The PDK used here is ASAP7 with modified .lib files: the timing, capacitance and power values were changed, while the .lef, .gds and wire RC files are unchanged. All results below are for the modified .lib, and differ from what the original PDK gives.

===== src/rtl/bin2bcd_seq.sv =====
// Multi-cycle binary-to-BCD converter (shift-add-3), result is value mod 10^DIGITS.
// Optional leading-zero blanking (4'hF digits) enabled by defining LEAD_ZERO_BLANK_EN.
module bin2bcd_seq #(
    parameter int IN_WIDTH = 32,
    parameter int DIGITS   = 4
) (
    input  logic                  clk,
    input  logic                  rst_n,
    input  logic                  start,
    input  logic [IN_WIDTH-1:0]   value,
    output logic                  busy,
    output logic                  done,
    output logic [4*DIGITS-1:0]   bcd,
    output logic                  overflow
);

    localparam int CW = $clog2(IN_WIDTH) + 1;
    localparam int BW = 4 * DIGITS;

    typedef enum logic {
        IDLE,
        SHIFT
    } state_e;

    state_e              state_q, state_d;
    logic [IN_WIDTH-1:0] shreg_q, shreg_d;
    logic [BW-1:0]       scratch_q, scratch_d;
    logic [CW-1:0]       cnt_q, cnt_d;
    logic                sticky_q, sticky_d;
    logic                done_q, done_d;
    logic                ovf_q, ovf_d;
    logic [BW-1:0]       bcd_q, bcd_d;

    logic [BW-1:0]       adjusted;
    logic [BW-1:0]       shifted;
    logic [BW-1:0]       result;
    logic                carryOut;

`ifdef LEAD_ZERO_BLANK_EN
    // Digit 0 always stays visible so a zero result still shows one digit.
    function automatic logic [BW-1:0] blankLeading(input logic [BW-1:0] d);
        logic lead;
        blankLeading = d;
        lead = 1'b1;
        for (int k = DIGITS - 1; k >= 1; k--) begin
            if (lead && (d[4*k +: 4] == 4'd0)) begin
                blankLeading[4*k +: 4] = 4'hF;
            end else begin
                lead = 1'b0;
            end
        end
    endfunction
`endif

    always_comb begin
        adjusted = scratch_q;
        for (int k = 0; k < DIGITS; k++) begin
            if (scratch_q[4*k +: 4] >= 4'd5) begin
                adjusted[4*k +: 4] = scratch_q[4*k +: 4] + 4'd3;
            end
        end
    end

    // The bit leaving the top digit is dropped, which keeps the result modulo 10^DIGITS.
    assign shifted  = {adjusted[BW-2:0], shreg_q[IN_WIDTH-1]};
    assign carryOut = adjusted[BW-1];

`ifdef LEAD_ZERO_BLANK_EN
    assign result = blankLeading(shifted);
`else
    assign result = shifted;
`endif

    always_comb begin
        state_d   = state_q;
        shreg_d   = shreg_q;
        scratch_d = scratch_q;
        cnt_d     = cnt_q;
        sticky_d  = sticky_q;
        done_d    = 1'b0;
        ovf_d     = ovf_q;
        bcd_d     = bcd_q;
        case (state_q)
            IDLE: begin
                if (start) begin
                    shreg_d   = value;
                    scratch_d = '0;
                    sticky_d  = 1'b0;
                    cnt_d     = '0;
                    state_d   = SHIFT;
                end
            end
            SHIFT: begin
                shreg_d   = {shreg_q[IN_WIDTH-2:0], 1'b0};
                scratch_d = shifted;
                sticky_d  = sticky_q | carryOut;
                cnt_d     = cnt_q + 1'b1;
                if (cnt_q == CW'(IN_WIDTH - 1)) begin
                    bcd_d   = result;
                    ovf_d   = sticky_q | carryOut;
                    done_d  = 1'b1;
                    state_d = IDLE;
                end
            end
            default: state_d = IDLE;
        endcase
    end

    always_ff @(posedge clk or negedge rst_n) begin
        if (!rst_n) begin
            state_q   <= IDLE;
            shreg_q   <= '0;
            scratch_q <= '0;
            cnt_q     <= '0;
            sticky_q  <= 1'b0;
            done_q    <= 1'b0;
            ovf_q     <= 1'b0;
            bcd_q     <= '0;
        end else begin
            state_q   <= state_d;
            shreg_q   <= shreg_d;
            scratch_q <= scratch_d;
            cnt_q     <= cnt_d;
            sticky_q  <= sticky_d;
            done_q    <= done_d;
            ovf_q     <= ovf_d;
            bcd_q     <= bcd_d;
        end
    end

    assign busy     = (state_q == SHIFT);
    assign done     = done_q;
    assign bcd      = bcd_q;
    assign overflow = ovf_q;

endmodule


===== config.mk =====
export PLATFORM = asap7
export DESIGN_NAME = bin2bcd_seq
export DESIGN_NICKNAME = d
export VERILOG_FILES = /design/src/rtl/bin2bcd_seq.sv
export SDC_FILE = /design/constraint.sdc
export NUM_CORES = 1
export LEC_CHECK = 0
export BC_NLDM_LIB_FILES = /design/modified/asap7sc7p5t_AO_RVT_FF_nldm_211120.lib /design/modified/asap7sc7p5t_INVBUF_RVT_FF_nldm_220122.lib /design/modified/asap7sc7p5t_OA_RVT_FF_nldm_211120.lib /design/modified/asap7sc7p5t_SIMPLE_RVT_FF_nldm_211120.lib /design/modified/asap7sc7p5t_SEQ_RVT_FF_nldm_220123.lib
export BUFFER_PORTS_ARGS = -buffer_cell BUFx2_ASAP7_75t_R
export CAP_MARGIN = 10
export CORE_ASPECT_RATIO = 0.9
export CORE_MARGIN = 1.5
export CORE_UTILIZATION = 63
export CORNER = BC
export DETAILED_ROUTE_END_ITERATION = 16
export PLACE_DENSITY = 0.93
export SLEW_MARGIN = 15
export SYNTH_ARGS = -nofsm -noshare
export SYNTH_HDL_FRONTEND = slang
export SYNTH_SLANG_ARGS = --single-unit

===== constraint.sdc =====
# times in ps, capacitances in fF
create_clock -name clk -period 270 [get_ports clk]
set_input_delay 13.5 -clock clk [delete_from_list [all_inputs] [get_ports clk]]
set_output_delay 13.5 -clock clk [all_outputs]
set_load 0.5 [all_outputs]

===== asap7_excerpts/config.mk =====
# Some lines of asap7/config.mk
# The design's config.mk overrides what is set with ?=.
export DONT_USE_CELLS          = *x1p*_ASAP7* *xp*_ASAP7*
export DONT_USE_CELLS          += SDF* ICG*
export IO_PLACER_H             ?= M4
export IO_PLACER_V             ?= M5
export PLACE_DENSITY ?= 0.60
export MIN_ROUTING_LAYER       ?= M2
export MIN_CLK_ROUTING_LAYER   ?= M4
export MAX_ROUTING_LAYER       ?= M7

===== asap7_excerpts/tech.lef =====
# Some lines of asap7/lef/asap7_tech_1x_201209.lef
LAYER M2
  TYPE ROUTING ;
  DIRECTION HORIZONTAL ;
  WIDTH 0.018 ;
  PITCH 0.045 0.036 ;
END M2
LAYER M3
  TYPE ROUTING ;
  DIRECTION VERTICAL ;
  PITCH 0.036 ;
  WIDTH 0.018 ;
END M3
LAYER M4
  TYPE ROUTING ;
  DIRECTION HORIZONTAL ;
  PITCH 0.048 ;
  WIDTH 0.024 ;
END M4
LAYER M5
  TYPE ROUTING ;
  DIRECTION VERTICAL ;
  PITCH 0.048 ;
  WIDTH 0.024 ;
END M5
LAYER M6
  TYPE ROUTING ;
  DIRECTION HORIZONTAL ;
  PITCH 0.064 ;
  WIDTH 0.032 ;
END M6
LAYER M7
  TYPE ROUTING ;
  DIRECTION VERTICAL ;
  PITCH 0.064 ;
  WIDTH 0.032 ;
  TYPE ROUTING ;
  DIRECTION VERTICAL ;
END M7
# Some lines of asap7/lef/asap7sc7p5t_28_R_1x_220121a.lef
SITE asap7sc7p5t
  CLASS CORE ;
  SIZE 0.054 BY 0.270 ;
END asap7sc7p5t

===== asap7_excerpts/setRC.tcl =====
# Some lines of asap7/setRC.tcl
# Resistance in kohm and capacitance in fF, per um of wire. Final timing uses extracted values instead.
set_layer_rc -layer M2 -resistance 4.62311E-02 -capacitance 1.84542E-01
set_layer_rc -layer M3 -resistance 3.63251E-02 -capacitance 1.53955E-01
set_layer_rc -layer M4 -resistance 2.03083E-02 -capacitance 1.89434E-01
set_layer_rc -layer M5 -resistance 1.93005E-02 -capacitance 1.71593E-01
set_layer_rc -layer M6 -resistance 1.18619E-02 -capacitance 1.76146E-01
set_layer_rc -layer M7 -resistance 1.25311E-02 -capacitance 1.47030E-01
set_wire_rc -signal -resistance 3.23151E-02 -capacitance 1.73323E-01
set_wire_rc -clock -resistance 5.13971E-02 -capacitance 1.44549E-01

===== asap7_excerpts/modified/cells.lib =====
/* Modified .lib (not the original ASAP7 values) */
/* An excerpt, not the whole library; the values are the modified ones that the flow read. Cells:
   for some kinds of gate, the type with the most instances after synthesis (run 1). It also covers
   part of the worst setup path after layout (run 1). Delay tables are given for some arcs of that
   path, cut to the rows and columns near its slews and loads. The other tables are samples, cut to
   their first index points. Units and nominal conditions, the same in each file, are given once.
   Other cells, attributes and tables are omitted. */
/* /design/modified/asap7sc7p5t_AO_RVT_FF_nldm_211120.lib (modified) */
library (asap7sc7p5t_AO_RVT_FF_nldm_211120) {
  delay_model : table_lookup;
  capacitive_load_unit (1,ff);
  leakage_power_unit : "1pW";
  time_unit : "1ps";
  voltage_unit : "1V";
  nom_voltage : 0.77;
  lu_table_template (delay_template_7x7_x1) {
    variable_1 : input_net_transition;
    variable_2 : total_output_net_capacitance;
  }
  power_lut_template (power_template_7x7_x1) {
    variable_1 : input_transition_time;
    variable_2 : total_output_net_capacitance;
  }
  cell (AOI21x1_ASAP7_75t_R) {
    area : 0.11664;
    leakage_power () {
      value : 109.07;
    }
    pin (Y) {
      direction : output;
      function : "(!A1 * !B) + (!A2 * !B)";
      max_capacitance : 23.04;
      timing () {
        related_pin : "A1";
        timing_sense : negative_unate;
        timing_type : combinational;
        cell_rise (delay_template_7x7_x1) {
          index_1 ("5, 10, 20");
          index_2 ("0.36, 0.72");
          values ( \
            "5.55037, 6.51406", \
            "6.42477, 7.4961", \
            "7.62108, 8.85467" \
          );
        }
      }
      internal_power () {
        related_pin : "B";
        when : "(!A1 * !A2)";
        rise_power (power_template_7x7_x1) {
          index_1 ("5, 10");
          index_2 ("0.36, 0.72, 1.44");
          values ( \
            "0.318304, 0.32299, 0.327861", \
            "0.312947, 0.315547, 0.320134" \
          );
        }
      }
    }
    pin (A1) {
      direction : input;
      capacitance : 1.33897;
      rise_capacitance : 1.32114;
      fall_capacitance : 1.33897;
    }
    pin (A2) {
      direction : input;
      capacitance : 1.17695;
      rise_capacitance : 1.17595;
      fall_capacitance : 1.17695;
    }
    pin (B) {
      direction : input;
      capacitance : 1.34095;
      rise_capacitance : 1.34095;
      fall_capacitance : 1.33826;
    }
  }
}
/* /design/modified/asap7sc7p5t_INVBUF_RVT_FF_nldm_220122.lib (modified) */
library (asap7sc7p5t_INVBUF_RVT_FF_nldm_211120) {
  lu_table_template (delay_template_7x7_x1) {
    variable_1 : input_net_transition;
    variable_2 : total_output_net_capacitance;
  }
  cell (BUFx2_ASAP7_75t_R) {
    area : 0.0729;
    leakage_power () {
      value : 89.588;
    }
    pin (Y) {
      direction : output;
      function : "A";
      max_capacitance : 92.16;
      timing () {
        related_pin : "A";
        timing_sense : positive_unate;
        timing_type : combinational;
        cell_fall (delay_template_7x7_x1) {
          index_1 ("80, 160");
          index_2 ("1.44, 2.88");
          values ( \
            "31.8968, 34.6333", \
            "41.8015, 44.8292" \
          );
        }
      }
    }
    pin (A) {
      direction : input;
      capacitance : 0.663598;
      rise_capacitance : 0.663598;
      fall_capacitance : 0.663212;
    }
  }
  cell (BUFx3_ASAP7_75t_R) {
    area : 0.08748;
    pin (Y) {
      direction : output;
      function : "A";
      max_capacitance : 92.16;
      timing () {
        related_pin : "A";
        timing_sense : positive_unate;
        timing_type : combinational;
        cell_rise (delay_template_7x7_x1) {
          index_1 ("5, 10, 20");
          index_2 ("46.08, 92.16");
          values ( \
            "56.3314, 100.292", \
            "57.9369, 101.9", \
            "60.8592, 104.817" \
          );
        }
      }
    }
    pin (A) {
      direction : input;
      capacitance : 0.79754;
      rise_capacitance : 0.797371;
      fall_capacitance : 0.79754;
    }
  }
  cell (INVx1_ASAP7_75t_R) {
    area : 0.04374;
    leakage_power () {
      value : 23.1575;
    }
    pin (Y) {
      direction : output;
      function : "!A";
      max_capacitance : 46.08;
      timing () {
        related_pin : "A";
        timing_sense : negative_unate;
        timing_type : combinational;
        cell_fall (delay_template_7x7_x1) {
          index_1 ("80, 160");
          index_2 ("5.76, 11.52, 23.04");
          values ( \
            "28.1453, 41.8976, 63.2922", \
            "36.2165, 54.8563, 82.6743" \
          );
        }
      }
    }
    pin (A) {
      direction : input;
      capacitance : 1.00506;
      rise_capacitance : 1.00501;
      fall_capacitance : 1.00506;
    }
  }
}
/* /design/modified/asap7sc7p5t_OA_RVT_FF_nldm_211120.lib (modified) */
library (asap7sc7p5t_OA_RVT_FF_nldm_211120) {
  lu_table_template (delay_template_7x7_x1) {
    variable_1 : input_net_transition;
    variable_2 : total_output_net_capacitance;
  }
  cell (OA211x2_ASAP7_75t_R) {
    area : 0.11664;
    leakage_power () {
      value : 68.1194;
    }
    pin (Y) {
      direction : output;
      function : "(A1 * B * C) + (A2 * B * C)";
      max_capacitance : 92.16;
      timing () {
        related_pin : "A1";
        timing_sense : positive_unate;
        timing_type : combinational;
        cell_rise (delay_template_7x7_x1) {
          index_1 ("5, 10");
          index_2 ("1.44, 2.88");
          values ( \
            "27.1026, 31.1409", \
            "29.0902, 32.9945" \
          );
        }
      }
    }
    pin (A1) {
      direction : input;
      capacitance : 0.616929;
      rise_capacitance : 0.611768;
      fall_capacitance : 0.616929;
    }
    pin (A2) {
      direction : input;
      capacitance : 0.650278;
      rise_capacitance : 0.649876;
      fall_capacitance : 0.650278;
    }
    pin (B) {
      direction : input;
      capacitance : 0.498199;
      rise_capacitance : 0.498199;
      fall_capacitance : 0.490532;
    }
    pin (C) {
      direction : input;
      capacitance : 0.509878;
      rise_capacitance : 0.509878;
      fall_capacitance : 0.500622;
    }
  }
}
/* /design/modified/asap7sc7p5t_SIMPLE_RVT_FF_nldm_211120.lib (modified) */
library (asap7sc7p5t_SIMPLE_RVT_FF_nldm_250407) {
  lu_table_template (delay_template_7x7) {
    variable_1 : input_net_transition;
    variable_2 : total_output_net_capacitance;
  }
  power_lut_template (power_template_7x7) {
    variable_1 : input_transition_time;
    variable_2 : total_output_net_capacitance;
  }
  cell (AND3x1_ASAP7_75t_R) {
    area : 0.08748;
    cell_leakage_power : 46.4273;
    leakage_power () {
      value : 46.4273;
    }
    pin (Y) {
      direction : output;
      function : "(A * B * C)";
      max_capacitance : 46.08;
      timing () {
        related_pin : "A";
        timing_sense : positive_unate;
        timing_type : combinational;
        cell_rise (delay_template_7x7) {
          index_1 ("5, 10, 20");
          index_2 ("0.72, 1.44, 2.88");
          values ( \
            "13.4689, 15.6579, 19.3959", \
            "14.5427, 16.7195, 20.4516", \
            "16.6711, 18.8594, 22.6033" \
          );
        }
      }
    }
    pin (A) {
      direction : input;
      capacitance : 0.712121;
      rise_capacitance : 0.71114;
      fall_capacitance : 0.712121;
    }
    pin (B) {
      direction : input;
      capacitance : 0.667567;
      rise_capacitance : 0.667567;
      fall_capacitance : 0.655391;
    }
    pin (C) {
      direction : input;
      capacitance : 0.703505;
      rise_capacitance : 0.703505;
      fall_capacitance : 0.690491;
    }
  }
  cell (NAND2x1_ASAP7_75t_R) {
    area : 0.08748;
    cell_leakage_power : 83.246;
    leakage_power () {
      value : 83.246;
    }
    pin (Y) {
      direction : output;
      function : "(!A) + (!B)";
      max_capacitance : 46.08;
      timing () {
        related_pin : "A";
        timing_sense : negative_unate;
        timing_type : combinational;
        cell_rise (delay_template_7x7) {
          index_1 ("5, 10, 20");
          index_2 ("0.72, 1.44");
          values ( \
            "7.75494, 9.7572", \
            "9.39398, 11.4082", \
            "12.2943, 14.6909" \
          );
        }
      }
      internal_power () {
        related_pin : "B";
        rise_power (power_template_7x7) {
          index_1 ("5, 10");
          index_2 ("0.72, 1.44");
          values ( \
            "0.258992, 0.283162", \
            "0.236216, 0.257186" \
          );
        }
      }
    }
    pin (A) {
      direction : input;
      capacitance : 1.34872;
      rise_capacitance : 1.34872;
      fall_capacitance : 1.30664;
    }
    pin (B) {
      direction : input;
      capacitance : 1.35069;
      rise_capacitance : 1.34868;
      fall_capacitance : 1.35069;
    }
  }
  cell (NOR2x1_ASAP7_75t_R) {
    area : 0.08748;
    cell_leakage_power : 49.084;
    leakage_power () {
      value : 49.084;
    }
    pin (Y) {
      direction : output;
      function : "(!A * !B)";
      max_capacitance : 46.08;
      timing () {
        related_pin : "A";
        timing_sense : negative_unate;
        timing_type : combinational;
        cell_rise (delay_template_7x7) {
          index_1 ("5, 10, 20");
          index_2 ("0.72, 1.44");
          values ( \
            "5.01103, 6.40619", \
            "5.91112, 7.35081", \
            "7.07073, 8.78723" \
          );
        }
      }
    }
    pin (A) {
      direction : input;
      capacitance : 1.32912;
      rise_capacitance : 1.28436;
      fall_capacitance : 1.32912;
    }
    pin (B) {
      direction : input;
      capacitance : 1.34711;
      rise_capacitance : 1.34711;
      fall_capacitance : 1.34472;
    }
  }
  cell (OR2x2_ASAP7_75t_R) {
    area : 0.08748;
    cell_leakage_power : 84.3712;
    leakage_power () {
      value : 84.3712;
    }
    pin (Y) {
      direction : output;
      function : "(A) + (B)";
      max_capacitance : 92.16;
      timing () {
        related_pin : "A";
        timing_sense : positive_unate;
        timing_type : combinational;
        cell_rise (delay_template_7x7) {
          index_1 ("5, 10");
          index_2 ("1.44, 2.88, 5.76");
          values ( \
            "16.7119, 19.4676, 24.3256", \
            "18.5379, 21.2865, 26.1535" \
          );
        }
      }
    }
    pin (A) {
      direction : input;
      capacitance : 0.706166;
      rise_capacitance : 0.690659;
      fall_capacitance : 0.706166;
    }
    pin (B) {
      direction : input;
      capacitance : 0.703612;
      rise_capacitance : 0.703612;
      fall_capacitance : 0.702909;
    }
  }
  cell (TIEHIx1_ASAP7_75t_R) {
    area : 0.04374;
    cell_leakage_power : 0.743768;
    leakage_power () {
      value : 0.743768;
    }
    pin (H) {
      direction : output;
      function : "1";
    }
  }
  cell (XNOR2x2_ASAP7_75t_R) {
    area : 0.16038;
    cell_leakage_power : 183.694;
    leakage_power () {
      value : 183.694;
    }
    pin (Y) {
      direction : output;
      function : "(A * B) + (!A * !B)";
      max_capacitance : 92.16;
      timing () {
        related_pin : "A";
        timing_sense : non_unate;
        timing_type : combinational;
        cell_rise (delay_template_7x7) {
          index_1 ("5, 10");
          index_2 ("1.44, 2.88");
          values ( \
            "25.2971, 28.0633", \
            "26.7067, 29.4795" \
          );
        }
      }
    }
    pin (A) {
      direction : input;
      capacitance : 1.55843;
      rise_capacitance : 1.5492;
      fall_capacitance : 1.55843;
    }
    pin (B) {
      direction : input;
      capacitance : 1.46065;
      rise_capacitance : 1.46065;
      fall_capacitance : 1.32223;
    }
  }
}
/* /design/modified/asap7sc7p5t_SEQ_RVT_FF_nldm_220123.lib (modified) */
library (asap7sc7p5t_SEQ_RVT_FF_nldm_220123) {
  lu_table_template (delay_template_7x7) {
    variable_1 : input_net_transition;
    variable_2 : total_output_net_capacitance;
  }
  power_lut_template (passive_power_template_7x1) {
    variable_1 : input_transition_time;
  }
  cell (DFFASRHQNx1_ASAP7_75t_R) {
    area : 0.37908;
    leakage_power () {
      value : 251.686;
    }
    pin (QN) {
      direction : output;
      function : "IQN";
      max_capacitance : 46.08;
      timing () {
        related_pin : "CLK";
        timing_sense : non_unate;
        timing_type : rising_edge;
        cell_rise (delay_template_7x7) {
          index_1 ("20, 40");
          index_2 ("1.44, 2.88");
          values ( \
            "33.0848, 37.4004", \
            "35.9906, 40.3074" \
          );
        }
      }
    }
    pin (CLK) {
      direction : input;
      capacitance : 0.633972;
      rise_capacitance : 0.633972;
      fall_capacitance : 0.633727;
      internal_power () {
        when : "(!D * !RESETN * !SETN * !QN)";
        rise_power (passive_power_template_7x1) {
          index_1 ("5, 10, 20");
          values ( \
            "0.270945, 0.267025, 0.263227" \
          );
        }
      }
    }
    pin (D) {
      direction : input;
      capacitance : 0.785521;
      rise_capacitance : 0.785521;
      fall_capacitance : 0.781844;
    }
    pin (RESETN) {
      direction : input;
      capacitance : 1.01167;
      rise_capacitance : 1.01167;
      fall_capacitance : 1.00838;
    }
    pin (SETN) {
      direction : input;
      capacitance : 1.46722;
      rise_capacitance : 1.46426;
      fall_capacitance : 1.46722;
    }
    ff (IQN,IQNN) {
      clear : "!SETN";
      clocked_on : "CLK";
      next_state : "!D";
      preset : "!RESETN";
    }
  }
}

# results with the modified .lib
; ---- Yosys cells after proc, flatten, opt, wreduce, memory -nomap -nowiden
; Index checks and enable logic that the tools add are counted.
[word_totals]
ff_bits = 74
input_bits = 35
out_inout_bits = 19
word_cells = 39
[op_classes]
add_sub_neg = 5
n_lt_le_gt_ge = 4
n_eq_ne = 2
mux = 17
n_bitwise = 2
n_reduce_logical = 1
[op_table]
columns = cell, count
row1 = $pmux W32 S2, 1
row2 = $mux W32, 1
row3 = $pmux W16 S2, 1
row4 = $add A4 B2 Y4 const B, 4
row5 = $ge A4 B3 Y1 const B, 4
row6 = $mux W16, 1
row7 = $mux W4, 4
row8 = $pmux W6 S2, 1
row9 = $add A6 B1 Y6 const B, 1
row10 = $eq A6 B5 Y1 const B, 1
row11 = $mux W6, 1
row12 = $mux W1, 5
row13 = $pmux W1 S2, 2
row14 = $ne A2 B2 Y1 const B, 1
row15 = $reduce_and A2 Y1, 1
row16 = $not A1 Y1, 1
row17 = $or A1 B1 Y1, 1

; ---- Longest topological paths before layout
; Gate-level depths: netlist (run 1).
[depth]
ltp_word = 4
ltp_mapped = 5
ltp_nobuf = 4

; ---- Least setup slack after synthesis (run 1)
; OpenSTA, ideal clock, no wires.
[synth_timing]
path_type = register -> register
startpoint = reg cnt_q[0]
endpoint = reg bcd_q[2], in the netlist bcd[2]
setup_time_ps = 11.1
t_arrival_ps = 179.7
t_required_ps = 258.9
setup_slack_ps = 79.2
stages_incl_launch_ff = 6
path_buffers = 1
period_less_slack_ps = 190.8
path_cell_list = DFFASRHQNx1 OR5x1 OR3x2 BUFx6f NAND2x1 OA21x2
[synth_between]
elab_chain_len = 2
[synth_rtl]
columns = element, line_no
row1 = start: declaration, 28  ; logic [CW-1:0] cnt_q, cnt_d;
row2 = start signal: assignment, 123  ; cnt_q <= cnt_d;
row3 = $eq A6 B5 Y1, 98  ; if (cnt_q == CW'(IN_WIDTH - 1)) begin
row4 = $reduce_and A2 Y1 (no line), -
row5 = end signal: assignment, 118  ; bcd_q <= '0;
row6 = end signal: assignment, 127  ; bcd_q <= bcd_d;
row7 = end: declaration, 32  ; logic [BW-1:0] bcd_q, bcd_d;
; No other way between the ends.
; A chain may end at the register's enable or synchronous reset.

; ---- Final worst setup path (run 1)
[layout_timing]
startpoint = reg state_q, in the netlist busy
endpoint = out busy
[layout_rtl]
columns = element, line_no
row1 = start: declaration, 25  ; state_e state_q, state_d;
row2 = start signal: assignment, 120  ; state_q <= state_d;
row3 = end: declaration, 11  ; output logic busy,
; No word-level cell between the ends.

; ---- Cells and area after synthesis (run 1), for the excerpt's cell types
[synth_cells_by_type]
columns = cell, count, area_um2
row1 = DFFASRHQNx1, 74, 28.052
row2 = NAND2x1, 55, 4.811
row3 = AOI21x1, 35, 4.082
row4 = OA211x2, 35, 4.082
row5 = INVx1, 33, 1.443
row6 = BUFx2, 25, 1.822
row7 = AND3x1, 13, 1.137
row8 = NOR2x1, 9, 0.787
row9 = XNOR2x2, 5, 0.802
row10 = OR2x2, 4, 0.350
row11 = BUFx3, 2, 0.175
row12 = TIEHIx1, 1, 0.044
row13 = types not in the excerpt (11), 75, 7.348
row14 = total, 366, 54.937

; ---- Worst setup path after layout (run 1), arc by arc
; With extracted wires. A load is pins plus wire; the timer also models wire resistance, so a delay can differ from the table's value at that load.
[layout_launch]
path_type = register -> output
launch_clock_arrival_ps = 52.3
[layout_path_arcs]
columns = cell, pins, edges, wire_delay_in_ps, in_slew_ps, fanout, load_cap_fF, arc_delay_ps
row1 = DFFASRHQNx1, CLK to QN, rise to rise, 0.0, 29.8, 2, 1.67, 35.1
row2 = BUFx3, A to Y, rise to rise, 0.1, 14.8, 55, 46.64, 57.1
row3 = INVx1, A to Y, rise to fall, 1.6, 111.6, 15, 16.65, 56.2
row4 = BUFx2, A to Y, fall to fall, 3.2, 85.6, 1, 0.75, 31.3
[layout_capture]
t_arrival_ps = 237.1
t_required_ps = 256.5
setup_slack_ps = 19.4

# results with the modified .lib
==> results.toml, run 1 <==
[pwr]
power.share.switching_pct = 41.8
total_leakage_power_nw = 33.5
p_sw_uw = 763
power_mw = 1.82
clockPowerShare_pct = 14.2
p_seq_share_pct = 40.7
power.ir.vdd_worst_v = 0.00858
combPwrFrac_pct = 45.1
internal_power_mw = 1.06
power.density_cell_area_nw_per_um2 = 27300

[critical_path]
timing.critical_path.to_type = "output pin"
critPathMaxFanout = 55
critical_path_required_ps = 257
critical-path-slowest-cell = "BUFx3"
slowest_delay_ps = 57
cp.arrival_ps = 237
worst_r2r_startpoint = "cnt_q[0]"
worst_reg2reg_path_endpoint = "bcd[15]"
worstSetupPathType = "flop to output pin"
type_of_origin_of_the_critical_path = "flop"
worstPathCellList = "BUFx3, INVx1, BUFx2"
timing.reg2reg.worst_path_depth = 5
rrSetupSlack_ps = 39

[floorplan]
die-area_um2 = 152
floorplan.rows = 32
die_width_um = 12.8
ios = 54
die_height_um = 11.9
fp.coreArea_um2 = 84.9
initial_core_utilization_pct = 64.7

[timing]
finalCriticalPeriod_ps = 251
max_clock_freq_mhz = 3990
max_slew_violation_total_from_the_final_report = 0
finalCritPeriodShare_pct = 92.8
tightestPinTransition_ps = 130
timing.final.hold_violations = 0
fin_skew_ps = 5.43
rsz_0062_raised_after_global_routing = "false"
timing.max_slew.rel_slack_pct = 59.3
final-setup-viol-count = 0
fin_tns_setup_ps = 0

[routing]
drt-m2-wl_um = 355
m4_length_um = 139
ant_nets = 0
routed-wl-m3_um = 534
first_pass_iters = 4
dr.first_iter.drc_count = 191
wl_per_cell_um = 1.79
dr_vias_cell = 6.71
via_count = 3957
drc_errors = 0
drt-total-wl_um = 1060

[clock_network]
tritoncts.num_buffers = 9
cts_num_sinks = 74
clk_root_buffer_cell = "BUFx2"
worst_setup_hold_path_clk_slew_ps = 30
clock_tree.buffer_depth = 2
insertion_delay_of_the_later_clocked_pin_in_the_worst_skew_pair_ps = 54
cts_post_setup_buffers_inserted = 0
cts.htree.levels = 3
clock_tree_from_tritoncts = "done"

[synthesis]
synth_area_leaders = "DFFASRHQNx1, NAND2x1, AOI21x1, OA211x2, AO21x1"
synth-compound-area-share_pct = 25.2
synth_area_um2 = 54.9
synth.avg_cell_area_um2 = 0.150
synth_seq_cells = 74
synthCells = 366
synth_area_leader_cell = "DFFASRHQNx1"
yosys_warnings = 1
async_reset_ff_share_pct = 100
postSynth.topFlopCell = "DFFASRHQNx1"
synth.top_cell.area_share_pct = 51.1
synth_comb_area_leader = "compound AO/OA/AOI/OAI gates"
synth.top_cells.by_count = "DFFASRHQNx1, NAND2x1, AOI21x1, OA211x2, INVx1"
yosysUniqueCellTypes = 23
synth.most_common_cell = "DFFASRHQNx1"
seq_area_frac_synth_pct = 51.1
fraction_of_the_mapped_netlist_area_in_adder_cells_pct = 0
synth_xor_xnor_area_share_pct = 1.75
synth_simple_gate_area_share_pct = 15.2

[run_status]
outcome = "finished, final reports clean"

[cells_and_area]
area_growth_syn_to_layout_pct = 21.4
post-route-cell-area_um2 = 66.7
fillers = 376
layout.cells.non_filler = 590
layout_net_count = 556
diodes = 0
fraction_of_layout_instances_using_a_drive_strength_above_1_pct = 35.2

[placement]
io_buffer_count = 53
dp.final_hpwl_um = 707
standard_cell_area_after_detailed_placement_um2 = 63.1
globalplace.congestion = 0.542
placed_cells_incl_taps = 540

[min_path]
worst_hold_path.num_cells = 3
hold_path_startpoint = "value[6]"
whs_endpoint = "shreg_q[6]"
holdCritPathClass = "input pin to flop"

[global_route]
grt_pass1_vias = 3636
grtUsageTotal_pct = 8.70
grt_first_pass_wirelength_um = 1720
grt_max_degree = 56
gr-total-overflow = 0

[run]
cap_violations = 0
==> cells by family after synthesis <==
kind of cell / Yosys count
AOI/OAI and AO/OA: 128
and+or+nand+nor: 95
DFF: 74
buffers and inverters: 62
xor gates and xnor gates: 6
other: 1
==> flip-flops by register name, summed over array words and instances (netlist names) <==
| register | cells |
|---|---|
| bcd | 16 |
| busy | 1 |
| cnt_q | 6 |
| done | 1 |
| overflow | 1 |
| scratch_q | 16 |
| shreg_q | 32 |
| sticky_q | 1 |
==> power by group through the flow <==
stage	logic, mW	registers (mW)	clock network [mW]
CTS	0.822	0.738	0.260
detailed placement	0.808	0.745	0
global placement	0.791	0.742	0
global route	0.858	0.753	0.274
floorplan	0.716	0.694	0
finish	0.823	0.742	0.259
==> worst max-delay path, delay by kind of cell (launching register included) <==
kind / cells / cell delay [ps]
buf+inv: 3 / 145
flops: 1 / 35
==> placed cells by master, fill, tap and decap left out, drive strengths merged, types with 4 or more instances in the layout <==
cell | netlist | final
AND2 | 9 | 9
AND3 | 13 | 13
AO21 | 30 | 30
AOI21 | 35 | 35
BUF | 28 | 112
DFFASRHQN | 74 | 74
INV | 34 | 37
NAND2 | 55 | 55
NOR2 | 9 | 9
OA21 | 14 | 14
OA211 | 35 | 35
OAI21 | 13 | 13
OR2 | 4 | 4
OR3 | 4 | 4
TIEHI | 1 | 74
XNOR2 | 5 | 5
==> final cells by class <==
type / instances / area (um^2) / area share, %
timing repair buffer: 99 / 7.68 / 11.5
inverter: 34 / 1.52 / 2.27
multi-input combinational: 229 / 23.2 / 34.8
clock buffer: 13 / 0.991 / 1.49
tap: 64 / 1.87 / 2.80
tie: 74 / 3.24 / 4.85
clock inverter: 3 / 0.175 / 0.262
sequential: 74 / 28.1 / 42.1
==> per-layer routing <==
layer | track usage [%] | share of wire, % | vias up
M1 | - | - | 1458
M2 | 19.6 | 34 | 2121
M3 | 17.6 | 50 | 352
M4 | 3.06 | 13 | 26
M5 | 2.38 | 2.7 | 0
M6 | 0 | 0 | 0
M7 | 0 | 0 | -
==> per-stage QoR <==
| step | util [%] | hold slack (ps) | setup WS, ps |
|---|---|---|---|
| 2_1_floorplan | - | 0.991 | 79.2 |
| 3_3_place_gp | 74.3 | 29.3 | 48.5 |
| 3_5_place_dp | 74.3 | 29.7 | 46.2 |
| 4_1_cts | 78.4 | 0.134 | 17.0 |
| 5_1_grt | 78.6 | 0.573 | 6.88 |
| 6_report | 78.6 | 4.27 | 19.4 |
==> worst max path at each step <==
stage	from	to	slack (ps)	depth (start not counted)
global placement	cnt_q[0]	bcd[14]	49	5
global route	busy	busy	7	3
floorplan	cnt_q[0]	bcd[2]	79	5
CTS	busy	busy	17	3
detailed placement	cnt_q[0]	bcd[14]	46	5
finish	busy	busy	19	3
==> repair_timing <==
item	in CTS	in global routing
hold buffers	32	2
hold endpoints to repair	58	4
resized for setup	0	0
No activity file was read; power rests on OpenSTA's default activity.
==> run 2: changes to the inputs <==
--- a/config.mk
+++ b/config.mk
@@ -8,9 +8,11 @@
 export BC_NLDM_LIB_FILES = /design/modified/asap7sc7p5t_AO_RVT_FF_nldm_211120.lib /design/modified/asap7sc7p5t_INVBUF_RVT_FF_nldm_220122.lib /design/modified/asap7sc7p5t_OA_RVT_FF_nldm_211120.lib /design/modified/asap7sc7p5t_SIMPLE_RVT_FF_nldm_211120.lib /design/modified/asap7sc7p5t_SEQ_RVT_FF_nldm_220123.lib
 export BUFFER_PORTS_ARGS = -buffer_cell BUFx2_ASAP7_75t_R
 export CAP_MARGIN = 10
+export CELL_PAD_IN_SITES_DETAIL_PLACEMENT = 0
+export CELL_PAD_IN_SITES_GLOBAL_PLACEMENT = 1
 export CORE_ASPECT_RATIO = 0.9
 export CORE_MARGIN = 1.5
-export CORE_UTILIZATION = 63
+export CORE_UTILIZATION = 51
 export CORNER = BC
 export DETAILED_ROUTE_END_ITERATION = 16
 export PLACE_DENSITY = 0.93
# results with the modified .lib
==> run 2 against run 1 <==
Against the previous run: clock power grew 17%; power grew 1.1%; sequential power shrank 0.7%; count of clock-buffer cells in the layout shrank 2; hold slack lost 3.9 ps; die area grew 18%; combinational power shrank 2%; register-to-register slack lost 4 ps; critical path depth grew 1; fmax shrank 1.6%; largest power group unchanged.
==> results.toml, run 2 (synthesis gave the netlist of run 1 again) <==
[floorplan]
die-area_um2 = 179
ios = 54
die_width_um = 13.9
die_height_um = 12.8
floorplan.rows = 36
initial_core_utilization_pct = 51.8
fp.coreArea_um2 = 106

[cells_and_area]
fraction_of_layout_instances_using_a_drive_strength_above_1_pct = 32.9
diodes = 0
final_cell_mix = "DFFASRHQNx1, TIEHIx1, BUFx2, NAND2x1"
layout.cells.non_filler = 580
area_growth_syn_to_layout_pct = 19.7
layout_net_count = 538
flip_flop_count_of_the_largest_register_after_layout = 32
largest_register = "shreg_q"
post-route-util_pct = 62.0

[min_path]
worst_hold_path.num_cells = 4
holdCritPathClass = "input pin to flop"
hold_path_startpoint = "value[22]"
whs_endpoint = "shreg_q[22]"

[routing]
dr.first_iter.drc_count = 128
dr_vias_cell = 6.44
first_pass_iters = 4
ant_nets = 0
drc_errors = 0
drt-total-wl_um = 950
wl_per_cell_um = 1.64
via_count = 3736

[global_route]
grt_max_degree = 56
gr-max-usage-layer = "M2"
gr-total-overflow = 0
m3_usage_pct = 13.1
grt_util_m2_pct = 15.6
grt_pass1_vias = 3527
grtUsageTotal_pct = 6.71
grt_first_pass_wirelength_um = 1610
globalRoutem4Util_pct = 2.33

[run]
cap_violations = 0

[run_status]
outcome = "finished, final reports clean"

[critical_path]
critical_path_buf_inv_count = 4
critical_path_required_ps = 257
worstSetupPathType = "flop to output pin"
worst_reg2reg_path_endpoint = "bcd[6]"
type_of_origin_of_the_critical_path = "flop"
timing.critical_path.to_type = "output pin"
timing.reg2reg.worst_path_depth = 5
worstPathCellList = "BUFx4f, INVx1, BUFx6f, BUFx2"
path_delay_family = "buffers and inverters"
slowest_delay_ps = 44
rrSetupSlack_ps = 35
worst_r2r_startpoint = "cnt_q[0]"
critPathLaunch = "busy"
cp.arrival_ps = 241
critical-path-slowest-cell = "BUFx4f"
critPathMaxFanout = 55

[pwr]
total_leakage_power_nw = 32.6
power.ir.vdd_worst_v = 0.0109
power.density_cell_area_nw_per_um2 = 28000

[timing]
timing.final.hold_violations = 0
timing.max_slew.rel_slack_pct = 57.7
fin_tns_setup_ps = 0
max_slew_violation_total_from_the_final_report = 0
max_clock_freq_mhz = 3930
tightestPinTransition_ps = 135
finalCriticalPeriod_ps = 255
fin_skew_ps = 3.46
finalCritPeriodShare_pct = 94.3
whs_ps = 0.319
rsz_0062_raised_after_global_routing = "false"
final-setup-viol-count = 0

[placement]
dp.final_hpwl_um = 689
io_buffer_count = 53
globalplace.congestion = 0.524
placed_cells_incl_taps = 545

[clock_network]
tritoncts.num_buffers = 9
cts.htree.levels = 3
clock_tree_from_tritoncts = "done"
worst_setup_hold_path_clk_slew_ps = 22
clk_root_buffer_cell = "BUFx4"
insertion_delay_of_the_later_clocked_pin_in_the_worst_skew_pair_ps = 52
cts_num_sinks = 74
clock_tree.buffer_depth = 2
-- run 2: changes by cell type in the layout (fill, tap and decap cells not counted) --
cell / before / now
BUFx4: 0 / 9
BUFx3: 7 / 5
BUFx2: 99 / 74
INVx3: 1 / 3
INVx2: 3 / 2
BUFx6f: 5 / 3
INVx4: 0 / 1
-- run 2: report_power, final --
| group | switching (mW) | internal, mW | leakage (nW) |
|---|---|---|---|
| Clock | 0.176 | 0.127 | 0.957 |
| Sequential | 0.213 | 0.524 | 11.0 |
| Combinational | 0.369 | 0.434 | 20.6 |
-- run 2: layout make-up --
type	count	area, um^2
Clock buffer	11	1.06
Tap cell	72	2.10
Timing Repair Buffer	81	6.24
Clock inverter	5	0.350
Tie cell	74	3.24
Multi-Input combinational cell	229	23.2
Sequential cell	74	28.1
Fill cell	590	40.3
Inverter	34	1.52
-- run 2: routing by layer --
layer | routed length (um) | share of wire, % | vias up
M7 | 0 | 0 | -
M4 | 109 | 11 | 28
M3 | 462 | 49 | 203
M1 | - | - | 1422
M6 | 0 | 0 | 0
M2 | 354 | 37 | 2083
M5 | 23 | 2.4 | 0
-- run 2: timing repair --
item,4_1_cts,5_1_grt
setup endpoints to repair,0,1
endpoints found under the hold margin,45,1
hold buffers,18,1
setup buffers,0,0
gates resized for setup,0,2
-- run 2: stage by stage --
stage                     cell area, um^2  power [mW]  setup WS, ps
after floorplan                      58.1        1.41          79.2
after global placement               62.9        1.53          41.3
after detailed placement             62.9        1.54          37.5
after CTS                            65.6        1.85          4.18
after global routing                 65.7        1.91          5.48
final                                65.7        1.84          15.3
-- run 2: worst reg2reg max path, stage delays in order, from the launching register on --
cell and delay (ps):
DFFASRHQNx1 43, OR5x1 52, OR3x2 55, BUFx3 40, NAND2x1 12, OA21x2 23
-- run 2: worst max path at each step --
stage,slack (ps),cells past startpoint,endpoint
floorplan,79,5,bcd[2]
global placement,41,5,bcd[2]
global route,5,4,busy
finish,15,4,busy
CTS,4,4,busy
detailed placement,38,5,bcd[1]
==> run 3: changes to the inputs <==
--- a/config.mk
+++ b/config.mk
@@ -12,10 +12,11 @@
 export CELL_PAD_IN_SITES_GLOBAL_PLACEMENT = 1
 export CORE_ASPECT_RATIO = 0.9
 export CORE_MARGIN = 1.5
-export CORE_UTILIZATION = 51
+export CORE_UTILIZATION = 50
 export CORNER = BC
+export CTS_BUF_LIST = BUFx8_ASAP7_75t_R
 export DETAILED_ROUTE_END_ITERATION = 16
-export PLACE_DENSITY = 0.93
+export PLACE_DENSITY = 0.91
 export SLEW_MARGIN = 15
 export SYNTH_ARGS = -nofsm -noshare
 export SYNTH_HDL_FRONTEND = slang
==> constraint.sdc (replaced) <==
# times in ps, capacitances in fF
create_clock -name clk -period 270 [get_ports clk]
set_input_delay 13.5 -clock clk [delete_from_list [all_inputs] [get_ports clk]]
set_output_delay 13.5 -clock clk [all_outputs]
set_load 5 [all_outputs]
# results with the modified .lib
==> run 3 against run 2 <==
Against the previous run: critical path depth did not move; clock skew fell by 0.57 ps; sequential share of layout area rose by 0.32 points; via count fell by 1.9%; largest power group unchanged; utilization fell by 1.1 points; clock power rose by 43%; global-route usage barely moved; flip-flop and latch count did not move; count of clock-buffer cells in the layout did not move; routed wire length rose by 2.4%; combinational power rose by 8.7%; power rose by 11%.
==> results.toml, run 3 (synthesis gave the netlist of run 1 again) <==
[routing]
drc_errors = 0
ant_nets = 0
drt-total-wl_um = 973
via_count = 3665
dr.first_iter.drc_count = 127
first_pass_iters = 4
wl_per_cell_um = 1.73
dr_vias_cell = 6.52

[critical_path]
critPathMostFrequentCell = "BUFx3"
critical_path_required_ps = 257
critPathMaxFanout = 55
cp.arrival_ps = 233
worstPathCellList = "BUFx3, INVx1, BUFx3, BUFx2"
type_of_origin_of_the_critical_path = "flop"
worstSetupPathType = "flop to output pin"
timing.critical_path.to_type = "output pin"
slowest_delay_ps = 58
critical_path_buf_inv_count = 4
path_delay_family = "buffers and inverters"
critical-path-slowest-cell = "BUFx3"

[clock_network]
cts.htree.levels = 3
insertion_delay_of_the_later_clocked_pin_in_the_worst_skew_pair_ps = 45
cts_num_sinks = 74
clock_tree_from_tritoncts = "done"
worst_setup_hold_path_clk_slew_ps = 14
tritoncts.num_buffers = 9
clock_tree.buffer_depth = 2
clk_root_buffer_cell = "BUFx8"
cts_post_setup_buffers_inserted = 0

[placement]
globalplace.congestion = 0.534
placed_cells_incl_taps = 545
io_buffer_count = 53
dp.final_hpwl_um = 691

[cells_and_area]
flip_flop_count_of_the_largest_register_after_layout = 32
diodes = 0
fraction_of_layout_instances_using_a_drive_strength_above_1_pct = 30.2
final_cell_mix = "DFFASRHQNx1, TIEHIx1, NAND2x1, BUFx2"
largest_register = "shreg_q"
layout_net_count = 520
layout.cells.non_filler = 562
area_growth_syn_to_layout_pct = 18.8

[timing]
tightestPinTransition_ps = 132
final-setup-viol-count = 0
finalCritPeriodShare_pct = 91.1
finalCriticalPeriod_ps = 246
max_clock_freq_mhz = 4060
fin_skew_ps = 2.89
timing.final.hold_violations = 0
timing.max_slew.rel_slack_pct = 58.7
rsz_0062_raised_after_global_routing = "false"
max_slew_violation_total_from_the_final_report = 0
fin_tns_setup_ps = 0

[floorplan]
die-area_um2 = 182
die_height_um = 12.9
floorplan.rows = 36
ios = 54
die_width_um = 14.0
initial_core_utilization_pct = 51.3
fp.coreArea_um2 = 107

[global_route]
grt_max_degree = 61
grt_first_pass_wirelength_um = 1620
grt_pass1_vias = 3376
gr-total-overflow = 0
grtUsageTotal_pct = 6.70

[pwr]
total_leakage_power_nw = 32.7
power.density_cell_area_nw_per_um2 = 31400
power.ir.vdd_worst_v = 0.0120

[run]
cap_violations = 0

[min_path]
holdCritPathClass = "input pin to async pin"

[run_status]
outcome = "finished, final reports clean"
[run 3: cell types whose count changed in the layout (fill, tap and decap cells not counted)]
cell / before / now
BUFx4f: 1 / 0
INVx2: 2 / 1
INVx1: 33 / 34
BUFx8: 0 / 11
BUFx3: 5 / 6
BUFx4: 9 / 0
BUFx2: 74 / 54
[run 3: power breakdown]
group | internal (mW) | switching, mW
Sequential | 0.527 | 0.214
Combinational | 0.433 | 0.440
Clock | 0.248 | 0.186
Total | 1.21 | 0.840
[run 3: path summary, 6_finish.rpt]
kind	to	cells after the start	startpoint	slack [ps]
setup reg to reg	bcd[11]	5	cnt_q[0]	35
hold reg to reg	shreg_q[25]	1	shreg_q[24]	28
max in group asynchronous	shreg_q[26]	3	rst_n	200
setup / recovery	busy	4	busy	24
min in group clk	shreg_q[0]	2	value[0]	2
hold / removal	bcd[1]	2	rst_n	2
[run 3: cell type report]
class                   instances  area, um^2
fillers                       569        41.8
flip-flops and latches         74        28.1
multi-input cells             229        23.2
repair buffers                 63        4.90
tie cells                      74        3.24
well taps                      72        2.10
clock buffers                  11        1.92
inverters                      34        1.52
clock inverters                 5       0.335
[run 3: metrics by stage]
| stage | area, um^2 | util (%) | setup WS [ps] | hold WS [ps] | power, mW |
|---|---|---|---|---|---|
| after floorplan | 58.1 | - | 79.2 | 0.991 | 1.48 |
| after global placement | 62.9 | 58.8 | 42.0 | 29.5 | 1.61 |
| after detailed placement | 62.9 | 58.8 | 39.4 | 29.9 | 1.62 |
| after CTS | 65.2 | 60.9 | 24.4 | 1.07 | 2.06 |
| after global routing | 65.2 | 60.9 | 14.6 | 0.251 | 2.11 |
| final | 65.2 | 60.9 | 24.0 | 1.72 | 2.05 |
[run 3: what timing repair did]
action                    4_1_cts  5_1_grt
hold buffers                    1        0
gates resized for setup         0        0
hold endpoints to repair       18        0
[run 3: routing by layer]
| layer | routed length [um] | vias to the layer above | part of all wire (%) | GRT usage [%] |
|---|---|---|---|---|
| M1 | - | 1386 | - | - |
| M7 | 0 | - | 0 | 0 |
| M6 | 0 | 0 | 0 | 0 |
| M2 | 379 | 2056 | 39 | 15.4 |
| M4 | 86 | 30 | 8.8 | 2.59 |
| M5 | 26 | 0 | 2.7 | 1.87 |
| M3 | 481 | 193 | 49 | 13.1 |
